File: src/rtl/seq_alu.sv
// seq_alu: multi-cycle, handshaked, area-reduced ALU.
// Add, subtract and compare run through a bit-serial ripple carry chain, LSB first.
// Shifts move one bit position per cycle.
// The opcode encodings below mirror the parameters.vh opcode macros.
// Optional build macro SEQ_ALU_FLAGS_EN adds the flag_carry and flag_zero outputs.
//
// state | meaning
// IDLE  | waiting for start with alu_enable high
// EXEC  | operation in progress; busy is high
module seq_alu #(
  parameter int WORD_SIZE = 16,
  parameter int SHAMT_W   = $clog2(WORD_SIZE)
) (
  input  logic                 clock,
  input  logic                 reset_n,
  input  logic                 alu_enable,
  input  logic                 start,
  input  logic [4:0]           opcode,
  input  logic [WORD_SIZE-1:0] input1,
  input  logic [WORD_SIZE-1:0] input2,
  output logic                 busy,
  output logic                 done,
  output logic [WORD_SIZE-1:0] alu_out
`ifdef SEQ_ALU_FLAGS_EN
  ,
  output logic                 flag_carry,
  output logic                 flag_zero
`endif
);

  localparam logic [4:0] OP_ADD  = 5'd0;
  localparam logic [4:0] OP_ADDI = 5'd1;
  localparam logic [4:0] OP_SUB  = 5'd2;
  localparam logic [4:0] OP_COMP = 5'd3;
  localparam logic [4:0] OP_AND  = 5'd4;
  localparam logic [4:0] OP_ANDI = 5'd5;
  localparam logic [4:0] OP_OR   = 5'd6;
  localparam logic [4:0] OP_XOR  = 5'd7;
  localparam logic [4:0] OP_NOT  = 5'd8;
  localparam logic [4:0] OP_SLI  = 5'd9;
  localparam logic [4:0] OP_SRI  = 5'd10;

  localparam logic [WORD_SIZE-1:0] W_LIM = WORD_SIZE'(WORD_SIZE);

  typedef enum logic {IDLE, EXEC} state_t;
  // K_SINGLE covers logic ops, degenerate shifts and undefined opcodes
  typedef enum logic [1:0] {K_SINGLE, K_ARITH, K_SHIFT} kind_t;

  state_t               state;
  kind_t                kind;
  logic [4:0]           op_q;
  logic [WORD_SIZE-1:0] a_q, b_q, res_q;
  logic [SHAMT_W-1:0]   cnt;
  logic                 carry;

  logic                 sum_bit, cout, shift_out, is_last, is_sub;
  logic [WORD_SIZE-1:0] arith_fin, shift_next, single_res, fin;

  // Serial adder slice, shifter step and single-cycle result
  always_comb begin
    sum_bit    = a_q[0] ^ b_q[0] ^ carry;
    cout       = (a_q[0] & b_q[0]) | (a_q[0] & carry) | (b_q[0] & carry);
    arith_fin  = {sum_bit, res_q[WORD_SIZE-1:1]};
    shift_next = (op_q == OP_SLI) ? (a_q << 1) : (a_q >> 1);
    shift_out  = (op_q == OP_SLI) ? a_q[WORD_SIZE-1] : a_q[0];
    is_sub     = (opcode == OP_SUB) || (opcode == OP_COMP);
    is_last    = (kind == K_SINGLE) || (cnt == '0);
    case (op_q)
      OP_AND, OP_ANDI: single_res = a_q & b_q;
      OP_OR:           single_res = a_q | b_q;
      OP_XOR:          single_res = a_q ^ b_q;
      OP_NOT:          single_res = ~a_q;
      // only n=0 (pass A) or n>=WORD_SIZE (all zero) reach here as single
      OP_SLI, OP_SRI:  single_res = (b_q == '0) ? a_q : '0;
      default:         single_res = '0;
    endcase
    case (kind)
      K_SINGLE: fin = single_res;
      K_ARITH:  fin = (op_q == OP_COMP) ? {{(WORD_SIZE-1){1'b0}}, (arith_fin == '0)}
                                        : arith_fin;
      K_SHIFT:  fin = shift_next;
      default:  fin = '0;
    endcase
  end

`ifdef SEQ_ALU_FLAGS_EN
  logic fin_carry;

  // Carry flag source depends on operation class
  always_comb begin
    case (kind)
      K_ARITH: fin_carry = cout;
      K_SHIFT: fin_carry = shift_out;
      default: fin_carry = 1'b0;
    endcase
  end

  // Flags update together with alu_out on the completing edge
  always_ff @(posedge clock or negedge reset_n) begin
    if (!reset_n) begin
      flag_carry <= 1'b0;
      flag_zero  <= 1'b0;
    end else if (state == EXEC && is_last) begin
      flag_carry <= fin_carry;
      flag_zero  <= (fin == '0);
    end
  end
`else
  // Without flags the MSB carry-out is simply dropped
`endif

  // Control FSM and datapath registers
  always_ff @(posedge clock or negedge reset_n) begin
    if (!reset_n) begin
      state   <= IDLE;
      kind    <= K_SINGLE;
      op_q    <= '0;
      a_q     <= '0;
      b_q     <= '0;
      res_q   <= '0;
      cnt     <= '0;
      carry   <= 1'b0;
      busy    <= 1'b0;
      done    <= 1'b0;
      alu_out <= '0;
    end else begin
      done <= 1'b0;
      case (state)
        IDLE: begin
          if (start && alu_enable) begin
            state <= EXEC;
            busy  <= 1'b1;
            op_q  <= opcode;
            a_q   <= input1;
            b_q   <= is_sub ? ~input2 : input2;
            carry <= is_sub;
            res_q <= '0;
            case (opcode)
              OP_ADD, OP_ADDI, OP_SUB, OP_COMP: begin
                kind <= K_ARITH;
                cnt  <= SHAMT_W'(WORD_SIZE - 1);
              end
              OP_SLI, OP_SRI: begin
                if (input2 == '0 || input2 >= W_LIM) begin
                  kind <= K_SINGLE;
                end else begin
                  kind <= K_SHIFT;
                  cnt  <= SHAMT_W'(input2) - SHAMT_W'(1);
                end
              end
              default: kind <= K_SINGLE;
            endcase
          end
        end
        EXEC: begin
          cnt <= cnt - SHAMT_W'(1);
          if (kind == K_ARITH) begin
            a_q   <= a_q >> 1;
            b_q   <= b_q >> 1;
            res_q <= arith_fin;
            carry <= cout;
          end else if (kind == K_SHIFT) begin
            a_q <= shift_next;
          end
          if (is_last) begin
            state   <= IDLE;
            busy    <= 1'b0;
            done    <= 1'b1;
            alu_out <= fin;
          end
        end
        default: state <= IDLE;
      endcase
    end
  end

endmodule

File: config.mk
export PLATFORM = ihp-sg13g2
export DESIGN_NAME = seq_alu
export DESIGN_NICKNAME = d
export VERILOG_FILES = /design/src/rtl/seq_alu.sv
export SDC_FILE = /design/constraint.sdc
export NUM_CORES = 1
export LEC_CHECK = 0
export BUFFER_PORTS_ARGS = -buffer_cell sg13g2_buf_2
export CORE_MARGIN = 20
export CORE_UTILIZATION = 35
export DETAILED_ROUTE_END_ITERATION = 16
export SETUP_SLACK_MARGIN = 0.02
export SYNTH_ARGS = -nofsm -noshare
export SYNTH_HDL_FRONTEND = slang
export SYNTH_SLANG_ARGS = --single-unit
File: constraint.sdc
create_clock -name clock -period 1.7 [get_ports clock]
set_input_delay 0.51 -clock clock [delete_from_list [all_inputs] [get_ports clock]]
set_output_delay 0.51 -clock clock [all_outputs]
set_load 0.005 [all_outputs]
==> impl_metrics.csv, run 1 <==
group,metric,value,unit
run_status,status,"finished, violations left",
run_status,violations,"fanout limit",
synthesis,netlist_area,9000,µm²
place,place.port_buffers,58,
critical_path,path_cells,"or4_1, nor4_1, nand4_1, buf_1, nand3_1, nand2_1, a22oi_1",
routing,drcViolationCount,0,
pwr,p_per_area,625,nW/µm²
clock_tree,clk_path_buf_depth,2,
timing,slew_viol_final,0,
clock_tree,htree_num_levels,4,
clock_tree,cts_setup_buffers,0,
routing,ant_nets,0,
min_path,hp-start,"alu_out[2]",
die,taps,0,
timing,fmax,0.665,GHz
clock_tree,hold_buffers,0,
critical_path,path_buf_inv,1,
synthesis,synth-seq-cells,78,
timing,post-route-period-util,88.4,%
routing,drtIter0Drc,248,
cells_and_area,nets,718,
critical_path,r2r_cells,7,
global_route,grt_usage,6.77,%
routing,drt-wirelength-per-cell,29.3,µm
critical_path,worstPathMaxFanout,8,
global_route,grt_max_degree,17,
min_path,min_path_cells,2,
global_route,grt.overflow.total,0,
clock_tree,cts_resized,0,
run,max_cap_viol_count,0,
pwr,combPwrFrac,16.1,%
routing,first_pass_iters,4,
critical_path,r2r_end,"alu_out[10]",
die,io_pins,59,
critical_path,rrSetupSlack,0.20,ns
pwr,p_leak,970,nW
min_path,hp-class,"reg2reg",
die,core,24800,µm²
critical_path,required,1.87,ns
cells_and_area,diodes,0,
synthesis,syn-instance-count,587,
synthesis,ys_types,31,
timing,final-hold-violation-count,0,
critical_path,cp_data_arrival_time,1.67,ns
cells_and_area,fillers,1562,
timing,timing.final.ws_setup,0.197,ns
clock_tree,cts_root_buf,"buf_8",
cells_and_area,seqCellArea,3820,µm²
timing,rsz0062_at_grt,"false",
pwr,internal_power,4.86,mW
synthesis,synth.top_cell.area_share,42.5,%
critical_path,slowest_delay,0.29,ns
pwr,swShare,23.2,%
critical_path,path_delay_family,"simple AND/OR/NAND/NOR gates",
critical_path,start_kind,"register",
clock_tree,numCtsBuffers,17,
routing,via_per_inst,6.67,
cells_and_area,drive_above_1_share,15.5,%
cells_and_area,finalInstanceArea,10100,µm²
pwr,seq_power_share,52.2,%
global_route,grt_pass1_vias,4577,
synthesis,syn_nets,628,
clock_tree,cts.clk_slew.worst_paths,0.03,ns
synthesis,yosys_warnings,1,
critical_path,path_class,"reg2reg",
timing,finalSetupTns,0,ns
die,start_util,36.3,%
critical_path,critical-path-slowest-cell,"nand4_1",
cells_and_area,area_delta_synth_final,12.6,%
critical_path,critPathCaptureType,"register",
timing,relSlewSlack,86.1,%
clock_tree,clock_latency,0.30,ns
critical_path,r2r-start,"b_q[11]",
place,dp_slack,0.137,ns
timing,fanout_violations,1,
place,place_hpwl,15.7,mm
global_route,grt_pass1_wl,30.7,mm
timing,fin_skew,0.00667,ns
cells_and_area,multiInputGateArea,4180,µm²
place,dpl_cell_area,9370,µm²
synthesis,synth_largest_area_cell,"dfrbpq_1",
synthesis,avgSynthCellArea,15.3,µm²
die,dieHeight,200,µm
synthesis,ys_top_cells_by_area,"dfrbpq_1 42%, a22oi_1 5.9%, nand2_1 5.4%",
routing,vias,4514,
routing,drt-total-wl,19.8,mm
min_path,min_to,"alu_out[2]",
die,die_x,200,µm
synthesis,yosysSeqAreaShare,42.5,%
place,place.gp.congestion,0.522,
pwr,power.share.clock,31.7,%
cells_and_area,layout_commonest_cell,"dfrbpq_1",
die,dieArea,40100,µm²
synthesis,ys.flop_type,"dfrbpq_1",
timing,setup_viol,0,
clock_tree,cts_sinks,78,
cells_and_area,final_cell_mix,"78 x dfrbpq_1, 68 x buf_2, 67 x nand2_1",
pwr,switching_power,1.47,mW
global_route,antenna_found_initial,0,
timing,worst_pin_slew,0.349,ns
timing,finalCriticalPeriod,1.50,ns
die,rows,41,
pwr,max-vdd-ir-drop,0.00679,V
clock_tree,cts_tree,"done",
-- registers in the layout, indices dropped and copies added (netlist names) --
name / cells
op_q: 5
kind: 2
done: 1
res_q: 15
a_q: 16
state: 1
cnt: 4
b_q: 16
busy: 1
alu_out: 16
carry: 1
-- synth_stat cells (all sizes together) (8+ instances only) --
master  number
a22oi       49
inv         39
xor2        17
buf         62
nand2       67
mux2        20
nand3       19
nor3        11
and2         8
a21o        18
a221oi      21
nor2        42
nor2b        8
o21ai       51
a21oi       49
dfrbpq      78
nor4        10
-- per-stage QoR --
stage | hold WS [ns] | instances | util (%) | power [mW]
finish | 0.301 | 677 | 40.9 | 6.33
global route | 0.315 | 677 | 40.9 | 6.60
CTS | 0.301 | 677 | 40.9 | 6.38
detailed placement | 0.292 | 658 | 37.8 | 4.34
global placement | 0.295 | 658 | 37.8 | 4.30
floorplan | 0.281 | 587 | - | 3.95
-- how the worst max path moves through the flow --
stage / startpoint / end / slack (ns) / cells past startpoint
after detailed placement: input2[1] / cnt[3] / 0.14 / 7
after floorplan: opcode[2] / b_q[10] / 0.34 / 8
final: b_q[11] / alu_out[10] / 0.20 / 7
after global placement: input2[1] / cnt[2] / 0.13 / 7
after CTS: b_q[11] / alu_out[5] / 0.22 / 7
after global routing: b_q[11] / alu_out[10] / 0.11 / 7
-- power by group through the flow --
stage,clock network [mW],registers (mW),logic (mW)
2_1_floorplan,0,3.14,0.814
3_3_place_gp,0,3.32,0.985
3_5_place_dp,0,3.33,1.01
4_1_cts,2.04,3.31,1.02
5_1_grt,2.11,3.36,1.14
6_report,2.01,3.31,1.02
-- worst register-to-register path, delay by kind of cell, from the launching register on --
kind | cells | stage delay [ns]
buffers and inverters | 1 | 0.21
DFF | 1 | 0.25
AOI/OAI and AO/OA | 1 | 0.10
and+or+nand+nor | 5 | 0.83
-- area by class of cell --
| type | count | area share, % |
|---|---|---|
| Clock buffer | 17 | 7.40 |
| Clock inverter | 2 | 0.107 |
| Inverter | 39 | 2.15 |
| Multi-Input combinational cell | 408 | 41.3 |
| Sequential cell | 78 | 37.7 |
| Timing Repair Buffer | 133 | 11.3 |
-- kinds of logic after synthesis --
kind of cell,count (synthesis),synth area share (%)
and+or+nand+nor,178,17.0
DFF,78,42.5
buffers and inverters,101,11.0
muxes,20,4.03
xor gates and xnor gates,22,3.55
AOI/OAI and AO/OA,188,21.9
-- per-layer routing --
layer / routed length (µm) / share of wire [%] / global-route usage, % / vias up
Metal5: 27 / 0.14 / 0 / -
Metal4: 846 / 4.3 / 0.290 / 4
Metal3: 9290 / 47 / 11.3 / 132
Metal2: 9660 / 49 / 16.0 / 2079
Metal1: - / - / - / 2299
No activity file was read; power rests on OpenSTA's default activity.
==> inputs of run 2 (changes only) <==
Settings changed: ABC_AREA set to 1, ABC_CLOCK_PERIOD_IN_PS set to 1700.
==> run 2 against run 1 <==
The flow still finishes with violations (fanout limit). Die area is 4.1% higher. Sequential share of layout area is 2.8 points lower. Combinational power grew to 2.9 times the previous value. Non-clock buffer count up 2. Synthesized cell count is 24% higher. Clock skew down 0.0024 ns. Design area grew 8.0%. Clock power about the same. Total power increased by 42%. Global-route usage rose by 0.23 points. Sequential cell count did not move. Critical path type unchanged.
==> impl_metrics.csv, run 2 <==
group,metric,value,unit
run_status,status,"finished, violations left",
run_status,violations,"fanout limit",
critical_path,path_delay_family,"simple AND/OR/NAND/NOR gates",
critical_path,r2r_end,"a_q[7]",
die,taps,0,
synthesis,avgSynthCellArea,13.0,µm²
place,place.gp.congestion,0.504,
routing,drt-wirelength-per-cell,25.5,µm
min_path,min_path_cells,2,
min_path,hp-class,"reg2reg",
pwr,switching_power,2.99,mW
timing,fmax,0.690,GHz
timing,setup_viol,0,
min_path,min_to,"res_q[15]",
timing,fanout_violations,1,
critical_path,path_class,"reg2reg",
die,io_pins,59,
synthesis,synthMuxAreaShare,0,%
routing,via_per_inst,6.09,
synthesis,yosys_warnings,1,
place,place_hpwl,17.5,mm
die,die_x,204,µm
cells_and_area,final_cell_mix,"127 x nand2_1, 86 x nor2_1, 78 x dfrbpq_1",
place,dp_slack,0.155,ns
timing,rsz0062_at_grt,"false",
pwr,max-vdd-ir-drop,0.0126,V
clock_tree,cts.clk_slew.worst_paths,0.03,ns
pwr,p_leak,990,nW
critical_path,cp_data_arrival_time,1.61,ns
synthesis,ys.flop_type,"dfrbpq_1",
clock_tree,hold_buffers,0,
synthesis,synth.top_cell.area_share,40.4,%
routing,ant_nets,0,
global_route,grt_usage,7.00,%
critical_path,path_common_cell,"buf_1",
timing,worst_pin_slew,0.258,ns
cells_and_area,area_delta_synth_final,15.7,%
timing,slew_viol_final,0,
critical_path,slowest_delay,0.24,ns
critical_path,r2r_cells,9,
clock_tree,cts_root_buf,"buf_8",
global_route,top_usage_layer,"Metal2",
run,max_cap_viol_count,0,
routing,vias,5129,
synthesis,synth_comb_area_leader,"simple AND/OR/NAND/NOR gates",
critical_path,critPathCaptureType,"register",
routing,first_pass_iters,5,
synthesis,yosys-top-cells-count,"127 x nand2_1, 86 x nor2_1, 78 x dfrbpq_1",
synthesis,syn-instance-count,728,
synthesis,synth_compound_area_share,20.4,%
timing,finalCriticalPeriod,1.45,ns
cells_and_area,layout_commonest_cell,"nand2_1",
clock_tree,cts_tree,"done",
clock_tree,clk_path_buf_depth,2,
pwr,power.share.clock,22.4,%
pwr,seq_power_share,44.4,%
critical_path,worstPathMaxFanout,8,
clock_tree,clock_latency,0.30,ns
timing,fin_skew,0.00425,ns
clock_tree,htree_num_levels,4,
global_route,use_metal2,16.3,%
cells_and_area,largest_registers,"a_q x16, alu_out x16, b_q x16",
synthesis,yosysSeqAreaShare,40.4,%
global_route,grt_pass1_vias,5323,
routing,drtIter0Drc,229,
place,place.port_buffers,58,
timing,post-route-period-util,85.3,%
critical_path,r2r-start,"op_q[3]",
timing,relSlewSlack,89.7,%
die,core,26100,µm²
synthesis,ys_top_cells_by_area,"dfrbpq_1 40%, nand2_1 9.7%, a21oi_1 7.4%",
global_route,grt.overflow.total,0,
pwr,power,8.98,mW
min_path,hp-start,"res_q[15]",
pwr,p_per_area,821,nW/µm²
synthesis,netlist_area,9460,µm²
critical_path,required,1.86,ns
global_route,metal3_usage,12.1,%
place,dp.cells,823,
global_route,use_metal4,0,%
clock_tree,numCtsBuffers,17,
global_route,grt_max_degree,17,
pwr,swShare,33.3,%
pwr,combPwrFrac,33.3,%
timing,finalSetupTns,0,ns
die,start_util,36.3,%
synthesis,synth-seq-cells,78,
clock_tree,cts_setup_buffers,0,
global_route,grt_pass1_wl,34.0,mm
synthesis,ys_types,26,
critical_path,path_cells,"inv_2, nor2_2, nand3_1, buf_1, nor2_1, buf_1, a21oi_1, o21ai_1, a22oi_1",
die,dieHeight,204,µm
cells_and_area,nets,883,
cells_and_area,drive_above_1_share,17.6,%
synthesis,syn_nets,769,
synthesis,synth-simple-area-share,27.2,%
die,dieArea,41800,µm²
critical_path,rrSetupSlack,0.25,ns
timing,timing.final.ws_setup,0.251,ns
clock_tree,cts_sinks,78,
synthesis,yosysMostFrequentCell,"nand2_1",
critical_path,critical-path-slowest-cell,"nor2_1",
critical_path,start_kind,"register",
routing,drcViolationCount,0,
die,rows,42,
routing,drt-total-wl,21.5,mm
global_route,antenna_found_initial,0,
timing,timing.hold.ws,0.289,ns
pwr,internal_power,5.99,mW
cells_and_area,final_cell_count_no_fill,842,
timing,final-hold-violation-count,0,
critical_path,path_buf_inv,3,
synthesis,yosys.area_share.xor_xnor,2.76,%
clock_tree,cts_resized,0,
synthesis,synth_largest_area_cell,"dfrbpq_1",
cells_and_area,diodes,0,
==> run 2: logic make-up (layout without fill, tap and decap cells) <==
family | Yosys count | count (layout)
DFF | 78 | 78
buffers and inverters | 121 | 235
AOI/OAI and AO/OA | 198 | 198
xor gates and xnor gates | 18 | 18
and+or+nand+nor | 313 | 313
==> run 2: worst max path at each step <==
stage          startpoint  endpoint  cells after the start
6_report          op_q[3]    a_q[7]                      9
2_1_floorplan   opcode[2]   b_q[10]                      8
3_5_place_dp    input2[7]    cnt[0]                      9
3_3_place_gp    input2[7]    cnt[3]                      9
5_1_grt           op_q[3]    a_q[7]                      9
4_1_cts           op_q[3]   a_q[10]                      9
==> run 2: area by class of cell <==
class	count	area, µm²
Timing Repair Buffer	135	1130
Multi-Input combinational cell	529	4760
Clock buffer	17	749
Fill cell	1699	15100
Sequential cell	78	3820
Clock inverter	2	10.9
Inverter	81	461
==> run 2: worst reg2reg max path: stages (launching register included) <==
cell and delay [ns]:
dfrbpq_1 0.23, inv_2 0.04, nor2_2 0.09, nand3_1 0.12, buf_1 0.15, nor2_1 0.24
buf_1 0.22, a21oi_1 0.10, o21ai_1 0.05, a22oi_1 0.08
==> run 2: through the flow <==
step | utilization [%] | instance area [µm²]
floorplan | - | 9460
global placement | 39.1 | 10200
detailed placement | 39.1 | 10200
CTS | 42.0 | 10900
global route | 42.0 | 10900
finish | 42.0 | 10900
==> run 2: power by group through the flow <==
stage	combinational, mW	sequential [mW]	clock (mW)
final	2.99	3.98	2.01
after global routing	3.36	4.06	2.11
after CTS	2.99	3.99	2.04
after detailed placement	2.96	4.01	0
after global placement	2.96	4.00	0
after floorplan	2.10	3.85	0
==> run 2: layer usage <==
layer	vias to the layer above	routed length (µm)
Metal1	2707	-
Metal2	2324	10500
Metal3	94	10400
Metal4	4	563
Metal5	-	12
